## config.mk

```make
export PLATFORM = asap7
export DESIGN_NAME = mem_arbiter
export DESIGN_NICKNAME = d
export VERILOG_FILES = /design/src/rtl/mem_arbiter_pkg.sv /design/src/rtl/mem_arbiter_rr_arb2.sv /design/src/rtl/mem_arbiter.sv
export SDC_FILE = /design/constraint.sdc
export NUM_CORES = 1
export LEC_CHECK = 0
export BUFFER_PORTS_ARGS = -buffer_cell BUFx2_ASAP7_75t_R
export CORE_MARGIN = 1
export CORE_UTILIZATION = 55
export CORNER = BC
export CTS_CLUSTER_DIAMETER = 30
export DETAILED_ROUTE_END_ITERATION = 10
export GPL_ROUTABILITY_DRIVEN = 0
export PLACE_DENSITY_LB_ADDON = 0.1
export SLEW_MARGIN = 25
export SYNTH_ARGS = -nofsm -noshare
export SYNTH_HDL_FRONTEND = slang
export SYNTH_SLANG_ARGS = --single-unit
```

## constraint.sdc

```tcl
# times in ps, capacitances in fF
create_clock -name clk -period 510 [get_ports clk]
set_clock_uncertainty 10 [all_clocks]
set_input_delay 76.5 -clock clk [delete_from_list [all_inputs] [get_ports clk]]
set_output_delay 76.5 -clock clk [all_outputs]
set_load 2 [all_outputs]
```

## src/rtl/mem_arbiter_pkg.sv

```systemverilog
`default_nettype none
// ============================================================================
// Module   : mem_arbiter_pkg
// Purpose  : Shared types and constants for the two-port memory read arbiter.
// Revision : 1.0 - initial release
// ============================================================================
package mem_arbiter_pkg;

    localparam int c_addr_w_default = 16;
    localparam int c_data_w_default = 16;
    localparam int c_cnt_w          = 4;

    // Requester indices
    localparam logic c_fetch = 1'b0;
    localparam logic c_data  = 1'b1;

    typedef logic [1:0] state_t;

    localparam state_t c_st_idle = 2'd0;
    localparam state_t c_st_addr = 2'd1;
    localparam state_t c_st_wait = 2'd2;
    localparam state_t c_st_done = 2'd3;

    function automatic logic [1:0] idx_to_onehot(input logic idx);
        return idx ? 2'b10 : 2'b01;
    endfunction

endpackage
`default_nettype wire

```

## src/rtl/mem_arbiter_rr_arb2.sv

```systemverilog
`default_nettype none
// ============================================================================
// Module   : rr_arb2
// Purpose  : Two-input round-robin arbiter; on contention grants the requester
//            that was not served last.
// Revision : 1.0 - initial release
// ============================================================================
module rr_arb2 (
    input  logic [1:0] i_req,
    input  logic       i_last,
    output logic [1:0] o_gnt
);

    always_comb begin
        o_gnt = 2'b00;
        case (i_req)
            2'b01:   o_gnt = 2'b01;
            2'b10:   o_gnt = 2'b10;
            2'b11:   o_gnt = i_last ? 2'b01 : 2'b10;
            default: o_gnt = 2'b00;
        endcase
    end

endmodule
`default_nettype wire

```

## src/rtl/mem_arbiter.sv

```systemverilog
`default_nettype none
// ============================================================================
// Module   : mem_arbiter
// Purpose  : Arbitrates fetch/data read requests onto one fixed-latency memory
//            port (MAR/LDMAR/MDR) using an IDLE-ADDR-WAIT-DONE sequence.
// Revision : 1.0 - initial release
// ============================================================================
module mem_arbiter
    import mem_arbiter_pkg::*;
#(
    parameter int ADDR_W      = c_addr_w_default,
    parameter int DATA_W      = c_data_w_default,
    parameter int WAIT_CYCLES = 2
) (
    input  logic              clk,
    input  logic              rst_n,
    input  logic [1:0]        req_valid,
    input  logic [ADDR_W-1:0] req_addr0,
    input  logic [ADDR_W-1:0] req_addr1,
    output logic [1:0]        req_ready,
    output logic [1:0]        rsp_valid,
    output logic [DATA_W-1:0] rsp_data,
    output logic [ADDR_W-1:0] MAR,
    output logic              LDMAR,
    input  logic [DATA_W-1:0] MDR,
    output logic              busy
);

    localparam logic [c_cnt_w-1:0] c_wait = WAIT_CYCLES[c_cnt_w-1:0];

    state_t              r_state;
    logic [ADDR_W-1:0]   r_mar;
    logic [DATA_W-1:0]   r_rsp_data;
    logic [c_cnt_w-1:0]  r_cnt;
    logic                r_winner;
    logic                r_last;

    logic [1:0]          w_gnt;
    logic [1:0]          w_grant_idle;

    rr_arb2 u_rr_arb2 (
        .i_req  (req_valid),
        .i_last (r_last),
        .o_gnt  (w_gnt)
    );

    always_comb begin
        w_grant_idle = 2'b00;
        if (r_state == c_st_idle) begin
            w_grant_idle = w_gnt;
        end
    end

    // rst_n gates only the output so no grant is visible while reset is held
    assign req_ready = w_grant_idle & {2{rst_n}};
    assign rsp_valid = (r_state == c_st_done) ? idx_to_onehot(r_winner) : 2'b00;
    assign LDMAR     = (r_state == c_st_addr);
    assign busy      = (r_state != c_st_idle);
    assign MAR       = r_mar;
    assign rsp_data  = r_rsp_data;

    always_ff @(posedge clk or negedge rst_n) begin
        if (!rst_n) begin
            r_state    <= c_st_idle;
            r_mar      <= '0;
            r_rsp_data <= '0;
            r_cnt      <= '0;
            r_winner   <= c_fetch;
            r_last     <= c_data;
        end else begin
            case (r_state)
                c_st_idle: begin
                    if (|w_grant_idle) begin
                        r_mar    <= w_grant_idle[1] ? req_addr1 : req_addr0;
                        r_winner <= w_grant_idle[1];
                        r_state  <= c_st_addr;
                    end
                end
                c_st_addr: begin
                    r_cnt <= c_wait;
                    if (c_wait == '0) begin
                        r_rsp_data <= MDR;
                        r_state    <= c_st_done;
                    end else begin
                        r_state <= c_st_wait;
                    end
                end
                c_st_wait: begin
                    r_cnt <= r_cnt - 1'b1;
                    if (r_cnt == 4'd1) begin
                        r_rsp_data <= MDR;
                        r_state    <= c_st_done;
                    end
                end
                c_st_done: begin
                    r_last  <= r_winner;
                    r_state <= c_st_idle;
                end
                default: begin
                    r_state <= c_st_idle;
                end
            endcase
        end
    end

endmodule
`default_nettype wire
```

==> Implementation_results.wiki, run 1 <==
{| class="wikitable"
! Metric !! Value
|-
| Async set or reset register ratio after synthesis || 100%
|-
| Status || complete, no violations
|-
| Startpoint types || register
|-
| Worst setup path class || reg -> out
|-
| DR pass1 iterations || 3
|-
| Largest buffer count on any clock path || 2
|-
| Most used flip-flop cell after synthesis || DFFASRHQNx1_ASAP7_75t_R
|-
| Drt drc || 0
|-
| Largest vdd supply drop || 3.39 mV
|-
| Max-capacitance violation count || 0
|-
| # setup viols final || 0
|-
| Die Height || 9.53 µm
|-
| Cell area after synthesis || 31.2 µm²
|-
| M2 wire length || 195 µm
|-
| Number of rows in the core area || 27
|-
| Hold path startpoint || MAR[6]
|-
| Placed instance area || 38.8 µm²
|-
| Fin. Hold Viols || 0
|-
| Clock input transition at the sequential cells of the worst setup and hold paths || 29 ps
|-
| Cell chosen for the clock root || BUFx2_ASAP7_75t_R
|-
| Post-synthesis instance total || 210
|-
| Leakage || 18.2 nW
|-
| Fraction of the yosys area taken by sequential cells || 48.6%
|-
| Number of vias per cell after detailed routing || 5.82
|-
| Chip width || 9.53 µm
|-
| Layout filler cell count || 313
|-
| Setup repair after global routing missed its margin || no
|-
| Final standard cell area without fillers || 40.0 µm²
|-
| Portion of the clock cycle consumed by the worst path in the final layout || 64.2%
|-
| TritonCTS clock tree || done
|-
| # nets final || 387
|-
| Syn-to-layout area delta || 28.2%
|-
| All-layer global routing usage || 8.24%
|-
| Via count || 2269
|-
| Pin slew with the least headroom to its limit || 211 ps
|-
| Amount of wire on M4 after detailed routing || 72 µm
|-
| Count of nets left with antenna violations after detail routing || 0
|-
| Number of gates given a new drive strength after cts || 0
|-
| Footprint of the multi-input gates || 11.9 µm²
|-
| Mean instance size in the synthesized netlist || 0.149 µm²
|-
| Total negative slack for setup checks || 0 ps
|-
| Synth cell types || 23
|-
| # IOs || 90
|-
| Most frequent cells in the layout || BUFx2_ASAP7_75t_R, INVx1_ASAP7_75t_R, DFFASRHQNx1_ASAP7_75t_R, TIEHIx1_ASAP7_75t_R, NAND2x1_ASAP7_75t_R
|-
| Area share of the largest cell type after synthesis || 48.6%
|-
| PnR Total Power || 0.682 mW
|-
| FF-to-FF Start || r_state[0]
|-
| Worst rel slew slack || 34.2%
|-
| CTS HTree Levels || 2
|-
| Worst setup EP type || primary output
|-
| Share of cells above drive strength 1 || 37.5%
|-
| Residual overflow from global routing || 0
|-
| Detail Placement HPWL || 457 µm
|-
| Final Critical Period || 327 ps
|-
| Number of antenna diodes || 0
|-
| First-pass GRT wire length || 944 µm
|-
| Area of the core || 54.7 µm²
|-
| Sequential standard cell area || 15.2 µm²
|-
| Number of CTS-inserted buffers || 5
|-
| Worst min-delay path class || reg -> reg
|-
| Required time at the worst-slack endpoint || 424 ps
|-
| Highest net fanout along the worst path || 17
|-
| Achievable Freq || 3050 MHz
|-
| Post-Route WL || 591 µm
|-
| Number of global-route vias before repair || 2138
|-
| Synth top area cells || DFFASRHQNx1_ASAP7_75t_R, NAND2x1_ASAP7_75t_R, AOI22x1_ASAP7_75t_R
|-
| Crit path arrival time || 241 ps
|-
| Clock latency at the later pin of the worst-skew pair || 40 ps
|-
| Number of buffers inserted for hold repair after clock tree synthesis || 0
|-
| Initial standard-cell utilization of the core || 57.0%
|-
| Per-cell routed wire length || 1.52 µm
|-
| First element of the critical path || r_state[0]
|-
| Library cell with the largest summed area after synthesis || DFFASRHQNx1_ASAP7_75t_R
|-
| Number of design-rule violations left by the first detailed-router iteration || 56
|-
| M3 routed WL || 274 µm
|-
| Synthesized flop and latch total || 40
|-
| Post-CTS setup buffer count || 0
|-
| Die Area || 90.9 µm²
|-
| Yosys synthesis warning count || 1
|-
| Power density cells || 17100 nW/µm²
|-
| Leading cell type in the layout, fill and taps excluded || BUFx2_ASAP7_75t_R
|-
| Pin count of the biggest net entering global routing || 43
|-
| Final-report max-slew violation count || 0
|-
| Port buffer count || 89
|-
| Clk sink count || 40
|}
cells by family after synthesis:
| family | synth area share, % |
|---|---|
| buf+inv | 13.2 |
| simple gates | 14.3 |
| xor+xnor | 0.514 |
| compound gates | 23.3 |
| flops | 48.6 |
| other cells | 0.140 |
power by group:
group / internal (mW) / switching [mW]
combinational: 0.171 / 0.169
clock: 0.0291 / 0.0415
sequential: 0.211 / 0.0609
final timing paths:
check	to	slack (ps)	cells past startpoint
worst max-delay path	req_ready[1]	183	4
worst min-delay path	MAR[6]	28	1
worst max register to register	rsp_data[12]	227	4
worst min register to register	MAR[6]	28	1
max in group asynchronous	r_last	397	1
min in group asynchronous	rsp_data[0]	46	1
critical path, cell delays in order (launching register included):
cell,delay [ps]
DFFASRHQNx1_ASAP7_75t_R,77
AND3x1_ASAP7_75t_R,33
OA21x2_ASAP7_75t_R,43
AND2x2_ASAP7_75t_R,25
BUFx2_ASAP7_75t_R,15
sequential cells by signal (all words and copies together), names as in the netlist:
signal and flops:
MAR 16, r_last 1, r_winner 1, rsp_data 16
r_cnt 4, r_state 2
Yosys cell counts (2+ instances only):
library cell and count:
NAND2x1_ASAP7_75t_R 35, BUFx4f_ASAP7_75t_R 2, OA21x2_ASAP7_75t_R 20, OAI21x1_ASAP7_75t_R 3, INVx1_ASAP7_75t_R 43, AND3x1_ASAP7_75t_R 4, AOI22x1_ASAP7_75t_R 16, AND2x2_ASAP7_75t_R 3
BUFx12f_ASAP7_75t_R 4, DFFASRHQNx1_ASAP7_75t_R 40, BUFx6f_ASAP7_75t_R 6, AOI21x1_ASAP7_75t_R 16, AO21x1_ASAP7_75t_R 5, OR3x1_ASAP7_75t_R 4
routing by layer:
layer | track usage [%] | part of all wire, % | vias up
M7 | 0 | 0 | -
M1 | - | - | 876
M2 | 16.9 | 33 | 1178
M6 | 0 | 0 | 0
M4 | 3.67 | 12 | 61
M3 | 15.6 | 46 | 152
M5 | 4.65 | 8.3 | 2
through the flow:
step	std cells	setup WS, ps	hold slack, ps	utilization [%]
2_1_floorplan	249	257	27.1	-
3_3_place_gp	380	208	28.1	71.0
3_5_place_dp	380	205	28.4	71.0
4_1_cts	388	185	28.4	72.4
5_1_grt	390	176	29.2	73.1
6_report	390	183	28.3	73.1
layout make-up:
class                           instances  area share, %
Tie cell                               40           4.37
Tap cell                               54           3.94
Inverter                               43           4.70
Timing Repair Buffer                   92           17.5
Clock inverter                          2          0.401
Multi-Input combinational cell        113           29.7
Clock buffer                            6           1.49
Sequential cell                        40           37.9
Power figures use the tool's default switching activity.
==> run 2, diff against run 1 <==
--- a/config.mk
+++ b/config.mk
@@ -7,7 +7,7 @@
 export LEC_CHECK = 0
 export BUFFER_PORTS_ARGS = -buffer_cell BUFx2_ASAP7_75t_R
 export CORE_MARGIN = 1
-export CORE_UTILIZATION = 55
+export CORE_UTILIZATION = 46
 export CORNER = BC
 export CTS_CLUSTER_DIAMETER = 30
 export DETAILED_ROUTE_END_ITERATION = 10
==> constraint.sdc (replaced) <==
# times in ps, capacitances in fF
create_clock -name clk -period 300 [get_ports clk]
set_clock_uncertainty 10 [all_clocks]
set_input_delay 45 -clock clk [delete_from_list [all_inputs] [get_ports clk]]
set_output_delay 45 -clock clk [all_outputs]
set_load 2 [all_outputs]
==> Implementation_results.wiki, run 2 (synthesized netlist as in run 1, its figures left out) <==
{| class="wikitable"
! Metric !! Value
|-
| Number of rows in the core area || 30 (+11%)
|-
| # setup viols final || 0 (unchanged)
|-
| Sequential standard cell area || 15.2 µm² (unchanged)
|-
| Number of CTS-inserted buffers || 5 (unchanged)
|-
| Layout filler cell count || 389 (+24%)
|-
| Switching part of the total power || 39.6% (-0.12 points)
|-
| Largest buffer count on any clock path || 2 (unchanged)
|-
| Initial standard-cell utilization of the core || 47.0% (-10 points)
|-
| Achievable Freq || 3860 MHz
|-
| First-pass GRT wire length || 995 µm (+5.4%)
|-
| Largest vdd supply drop || 4.97 mV (+47%)
|-
| Final-report max-slew violation count || 0 (unchanged)
|-
| Area of the core || 66.5 µm² (+22%)
|-
| Number of vias per cell after detailed routing || 5.70 (-2.0%)
|-
| Pin slew with the least headroom to its limit || 138 ps (-72.5 ps)
|-
| Cell Int Power || 0.694 mW (+69%)
|-
| Fin. Hold Viols || 0 (unchanged)
|-
| Crit path arrival time || 204 ps (-37 ps)
|-
| # IOs || 90 (unchanged)
|-
| DR pass1 iterations || 3 (unchanged)
|-
| Clk sink count || 40 (unchanged)
|-
| Worst min-delay path class || in -> reg
|-
| Die Area || 105 µm² (+15%)
|-
| TritonCTS clock tree || done
|-
| Number of design-rule violations left by the first detailed-router iteration || 41 (-27%)
|-
| Startpoint types || register
|-
| Residual overflow from global routing || 0 (unchanged)
|-
| Detail Placement HPWL || 461 µm (+0.94%)
|-
| Sequential Power Share || 40.0% (+0.2 points)
|-
| Worst setup EP type || primary output
|-
| Share of cells above drive strength 1 || 38.1% (+0.55 points)
|-
| Clock latency at the later pin of the worst-skew pair || 39 ps (about the same)
|-
| Chip width || 10.2 µm (+7.4%)
|-
| Setup repair after global routing missed its margin || no
|-
| Clk network pwr share || 10.6% (+0.3 points)
|-
| Power density cells || 28600 nW/µm² (+67%)
|-
| Leading cell type in the layout, fill and taps excluded || BUFx2_ASAP7_75t_R
|-
| Total net switching power || 0.455 mW (+68%)
|-
| Cell chosen for the clock root || BUFx2_ASAP7_75t_R
|-
| Number of antenna diodes || 0 (unchanged)
|-
| Required time at the worst-slack endpoint || 245 ps (-178 ps)
|-
| Port buffer count || 89 (unchanged)
|-
| Syn-to-layout area delta || 28.9%
|-
| Leakage || 18.1 nW (-0.73%)
|-
| Number of global-route vias before repair || 2286 (+6.9%)
|-
| Post-Route WL || 615 µm (+4.1%)
|-
| Count of nets left with antenna violations after detail routing || 0 (unchanged)
|-
| Max-capacitance violation count || 0 (unchanged)
|-
| Comb power frac || 49.4% (-0.4 points)
|-
| Clock input transition at the sequential cells of the worst setup and hold paths || 28 ps (about the same)
|-
| Per-cell routed wire length || 1.54 µm (+1.7%)
|-
| Worst setup path class || reg -> out
|-
| Pin count of the biggest net entering global routing || 34 (-21%)
|-
| Hold Worst Slack || 7.26 ps (-21.0 ps)
|-
| Via count || 2274 (+0.22%)
|-
| Highest net fanout along the worst path || 14 (-3)
|-
| Number of gates given a new drive strength after cts || 0 (unchanged)
|-
| All-layer global routing usage || 7.54% (-0.70 points)
|-
| Worst rel slew slack || 56.9% (+23 points)
|-
| Final Critical Period || 259 ps
|-
| Total negative slack for setup checks || 0 ps (unchanged)
|-
| # nets final || 390 (+0.78%)
|-
| Die Height || 10.2 µm (+7.4%)
|-
| Drt drc || 0 (unchanged)
|-
| Status || complete, no violations
|-
| CTS HTree Levels || 2 (unchanged)
|-
| Portion of the clock cycle consumed by the worst path in the final layout || 86.3%
|-
| Most frequent cells in the layout || BUFx2_ASAP7_75t_R, INVx1_ASAP7_75t_R, DFFASRHQNx1_ASAP7_75t_R, TIEHIx1_ASAP7_75t_R, NAND2x1_ASAP7_75t_R
|-
| Footprint of the multi-input gates || 11.9 µm² (unchanged)
|}
-- run 2: cell count changes in the layout (fill, tap and decap cells not counted), sizes merged --
cell,before,now
BUF,98,102
INV,45,44
-- run 2: what timing repair did --
action                    4_1_cts  5_1_grt
hold buffers                    1        0
setup buffers                   0        0
hold endpoints to repair       12        0
-- run 2: metal layers --
layer	routed length [µm]	global-route usage (%)	share of wire, %	up-vias
M7	0	0	0	-
M6	0	0	0	0
M5	50	3.38	8.1	0
M4	66	3.29	11	57
M3	270	14.1	44	133
M2	228	16.5	37	1202
M1	-	-	-	882
-- run 2: cell type report --
type                    instances  share of cell area (%)
clock inverters                 1                   0.181
clock buffers                   7                    1.78
inverters                      43                    4.68
flip-flops and latches         40                    37.7
multi-input cells             113                    29.6
well taps                      60                    4.35
repair buffers                 95                    17.4
tie cells                      40                    4.35
-- run 2: worst paths after layout --
path	start	endpoint	slack, ps	depth (start not counted)
max reg2reg	r_state[0]	rsp_data[9]	74	5
max in group asynchronous	rst_n	MAR[9]	212	3
min	MDR[0]	rsp_data[0]	7	2
min in group asynchronous	rst_n	r_winner	8	2
min reg2reg	MAR[0]	MAR[0]	28	1
max	r_state[1]	req_ready[1]	41	4
-- run 2: critical path, stage by stage, from the launching register on --
cell and delay (ps):
DFFASRHQNx1_ASAP7_75t_R 79, AND3x1_ASAP7_75t_R 33, OA21x2_ASAP7_75t_R 19, AND2x2_ASAP7_75t_R 14, BUFx2_ASAP7_75t_R 15
-- run 2: per-stage QoR --
| step | area [µm²] | utilization, % | total power [mW] | setup WS [ps] | instances |
|---|---|---|---|---|---|
| global placement | 39.4 | 59.2 | 1.03 | 85.5 | 390 |
| CTS | 40.2 | 60.5 | 1.16 | 42.2 | 399 |
| floorplan | 32.9 | - | 0.927 | 98.7 | 249 |
| global route | 40.2 | 60.5 | 1.20 | 36.9 | 399 |
| finish | 40.2 | 60.5 | 1.15 | 41.0 | 399 |
| detailed placement | 39.4 | 59.2 | 1.04 | 81.9 | 390 |
-- run 2: power by group through the flow --
stage	clock (mW)	sequential, mW	combinational [mW]
after floorplan	0	0.444	0.483
after global placement	0	0.466	0.565
after CTS	0.123	0.460	0.572
after detailed placement	0	0.466	0.571
after global routing	0.127	0.469	0.599
final	0.122	0.459	0.568
==> run 3, diff against run 2 <==
--- a/config.mk
+++ b/config.mk
@@ -12,8 +12,10 @@
 export CTS_CLUSTER_DIAMETER = 30
 export DETAILED_ROUTE_END_ITERATION = 10
 export GPL_ROUTABILITY_DRIVEN = 0
-export PLACE_DENSITY_LB_ADDON = 0.1
+export PLACE_DENSITY = 0.84
 export SLEW_MARGIN = 25
 export SYNTH_ARGS = -nofsm -noshare
 export SYNTH_HDL_FRONTEND = slang
+export SYNTH_HIERARCHICAL = 1
+export SYNTH_MINIMUM_KEEP_SIZE = 0
 export SYNTH_SLANG_ARGS = --single-unit
==> Implementation_results.wiki, run 3 <==
{| class="wikitable"
! Metric !! Value
|-
| Status || complete, no violations
|-
| Crit path arrival time || 180 ps (-24 ps)
|-
| Placed instance area || 39.8 µm² (+1.0%)
|-
| Amount of wire on M4 after detailed routing || 60 µm (-9.1%)
|-
| Area of the core || 66.0 µm² (-0.66%)
|-
| Most used flip-flop cell after synthesis || DFFASRHQNx1_ASAP7_75t_R
|-
| Syn-to-layout area delta || 30.6%
|-
| Synth cell types || 28 (+22%)
|-
| Largest buffer count on any clock path || 2 (unchanged)
|-
| Leading cell type in the layout, fill and taps excluded || BUFx2_ASAP7_75t_R
|-
| Achievable Freq || 4260 MHz (+10%)
|-
| Largest vdd supply drop || 5.09 mV (+2.4%)
|-
| Clock latency at the later pin of the worst-skew pair || 38 ps (about the same)
|-
| # IOs || 90 (unchanged)
|-
| Count of nets left with antenna violations after detail routing || 0 (unchanged)
|-
| Post-Route WL || 615 µm (unchanged)
|-
| Cell area after synthesis || 31.0 µm² (-0.61%)
|-
| Required time at the worst-slack endpoint || 245 ps (about the same)
|-
| Fin. Hold Viols || 0 (unchanged)
|-
| Commonest cells in the synthesized netlist || DFFASRHQNx1_ASAP7_75t_R, INVx1_ASAP7_75t_R, AND2x2_ASAP7_75t_R, AOI21x1_ASAP7_75t_R, NAND2x1_ASAP7_75t_R
|-
| Worst rel slew slack || 73.0% (+16 points)
|-
| All-layer global routing usage || 7.57% (+0.033 points)
|-
| Residual overflow from global routing || 0 (unchanged)
|-
| PnR Total Power || 1.11 mW (-3.5%)
|-
| Area share of the largest cell type after synthesis || 48.9% (+0.30 points)
|-
| Port buffer count || 89 (unchanged)
|-
| Die Area || 104 µm² (-0.49%)
|-
| Post-CTS setup buffer count || 0 (unchanged)
|-
| M3 routed WL || 296 µm (+9.6%)
|-
| Post-synthesis instance total || 209 (-0.48%)
|-
| Worst setup path class || reg -> out
|-
| Share of cells above drive strength 1 || 41.9% (+3.8 points)
|-
| DR pass1 iterations || 3 (unchanged)
|-
| CTS HTree Levels || 2 (unchanged)
|-
| Detail Placement HPWL || 493 µm (+7.1%)
|-
| Drt drc || 0 (unchanged)
|-
| Most frequent cells in the layout || BUFx2_ASAP7_75t_R, DFFASRHQNx1_ASAP7_75t_R, TIEHIx1_ASAP7_75t_R
|-
| Portion of the clock cycle consumed by the worst path in the final layout || 78.3% (-8.0 points)
|-
| Library cell with the largest summed area after synthesis || DFFASRHQNx1_ASAP7_75t_R
|-
| Number of CTS-inserted buffers || 5 (unchanged)
|-
| Die Height || 10.2 µm (-0.24%)
|-
| Max-capacitance violation count || 0 (unchanged)
|-
| Final-report max-slew violation count || 0 (unchanged)
|-
| Number of gates given a new drive strength after cts || 0 (unchanged)
|-
| Number of global-route vias before repair || 2372 (+3.8%)
|-
| Per-cell routed wire length || 1.54 µm (unchanged)
|-
| Number of design-rule violations left by the first detailed-router iteration || 54 (+32%)
|-
| Cell chosen for the clock root || BUFx2_ASAP7_75t_R
|-
| Yosys synthesis warning count || 33 (+32)
|-
| First-pass GRT wire length || 1010 µm (+1.6%)
|-
| # setup viols final || 0 (unchanged)
|-
| Mean instance size in the synthesized netlist || 0.148 µm² (-0.13%)
|-
| Placed cell count || 390 (unchanged)
|-
| Worst setup EP type || primary output
|-
| Non-filler instance count after layout || 399 (unchanged)
|-
| Via count || 2275 (+0.044%)
|-
| Async set or reset register ratio after synthesis || 100% (unchanged)
|-
| Highest net fanout along the worst path || 10 (-4)
|-
| M2 wire length || 197 µm (-14%)
|-
| Most common cell in the synthesized netlist || DFFASRHQNx1_ASAP7_75t_R
|-
| Final standard cell area without fillers || 40.5 µm² (+0.72%)
|-
| Initial standard-cell utilization of the core || 47.0% (about the same)
|-
| Fraction of the yosys area taken by sequential cells || 48.9% (+0.30 points)
|-
| # nets final || 390 (unchanged)
|-
| Clk sink count || 40 (unchanged)
|-
| Pin count of the biggest net entering global routing || 35 (+2.9%)
|-
| Final Critical Period || 235 ps (-24.1 ps)
|-
| Clock input transition at the sequential cells of the worst setup and hold paths || 25 ps (-3 ps)
|-
| Setup repair after global routing missed its margin || no
|-
| Worst min-delay path class || in -> async
|-
| Synth top area cells || DFFASRHQNx1_ASAP7_75t_R, AOI22x1_ASAP7_75t_R, AOI21x1_ASAP7_75t_R
|-
| Number of vias per cell after detailed routing || 5.70 (about the same)
|-
| Number of rows in the core area || 30 (unchanged)
|-
| TritonCTS clock tree || done
|-
| Pin slew with the least headroom to its limit || 86.5 ps (-51.5 ps)
|-
| Number of antenna diodes || 0 (unchanged)
|-
| Synthesized flop and latch total || 40 (unchanged)
|-
| Startpoint types || register
|-
| Chip width || 10.2 µm (-0.24%)
|-
| Power density cells || 27300 nW/µm² (-4.2%)
|-
| Leakage || 18.4 nW (+1.8%)
|-
| Total negative slack for setup checks || 0 ps (unchanged)
|}
run 3: changes by cell type after synthesis, moves of 3 or more:
cell	previous run	this run
OA21x2_ASAP7_75t_R	20	1
AND2x2_ASAP7_75t_R	3	20
NAND2x1_ASAP7_75t_R	35	19
AO21x2_ASAP7_75t_R	0	10
AO21x1_ASAP7_75t_R	5	12
INVx1_ASAP7_75t_R	43	39
AOI21x1_ASAP7_75t_R	16	19
run 3: critical path, stage by stage, from the launching register on:
cell and delay [ps]:
DFFASRHQNx1_ASAP7_75t_R 70, INVx1_ASAP7_75t_R 27, AND3x1_ASAP7_75t_R 25, BUFx2_ASAP7_75t_R 18
run 3: what timing repair did:
item	CTS	global route
hold buffers	1	0
setup endpoints to repair	0	0
endpoints found under the hold margin	6	0
run 3: kinds of logic (layout without fill, tap and decap cells):
| group | Yosys count | after routing | share of synthesized area, % |
|---|---|---|---|
| compound gates | 61 | 61 | 22.8 |
| simple gates | 53 | 53 | 16.0 |
| buf+inv | 52 | 143 | 11.2 |
| flops | 40 | 40 | 48.9 |
| xor+xnor | 2 | 2 | 1.03 |
| other cells | 1 | 40 | 0.141 |
run 3: layer usage:
metal / track usage, % / up-vias / share of wire, %
M1: - / 882 / -
M2: 14.6 / 1192 / 32
M3: 15.2 / 136 / 48
M4: 3.13 / 65 / 9.8
M5: 4.46 / 0 / 9.9
M6: 0 / 0 / 0
M7: 0 / - / 0
run 3: final cells by class:
class	instances	area, µm²
flip-flops and latches	40	15.2
tie cells	40	1.75
inverters	41	1.85
fillers	371	25.5
multi-input cells	116	12.3
repair buffers	94	6.97
clock buffers	8	0.685
well taps	60	1.75
run 3: worst paths after layout:
path / start / depth (start not counted) / end / slack (ps)
worst max-delay path: r_state[1] / 3 / rsp_valid[0] / 65
worst min-delay path: rst_n / 2 / MAR[1] / 4
worst max register to register: r_state[1] / 5 / MAR[11] / 69
worst min register to register: MAR[2] / 1 / MAR[2] / 29
max in group asynchronous: rst_n / 3 / MAR[14] / 219
min in group clk: req_addr1[8] / 3 / MAR[8] / 8
run 3: through the flow:
step | utilization [%] | setup WS, ps | hold slack (ps)
final | 61.3 | 65.1 | 3.76
after floorplan | - | 90.6 | 9.21
after detailed placement | 60.2 | 78.1 | 28.6
after CTS | 61.3 | 64.8 | 3.75
after global routing | 61.3 | 57.2 | 3.14
after global placement | 60.2 | 81.7 | 28.3
run 3: report_power, final:
part	leakage, nW	switching (mW)	total [mW]	internal [mW]
Combinational	13.2	0.301	0.568	0.267
Clock	0.457	0.0622	0.108	0.0459
Sequential	4.78	0.0741	0.432	0.357
Total	18.4	0.437	1.11	0.671
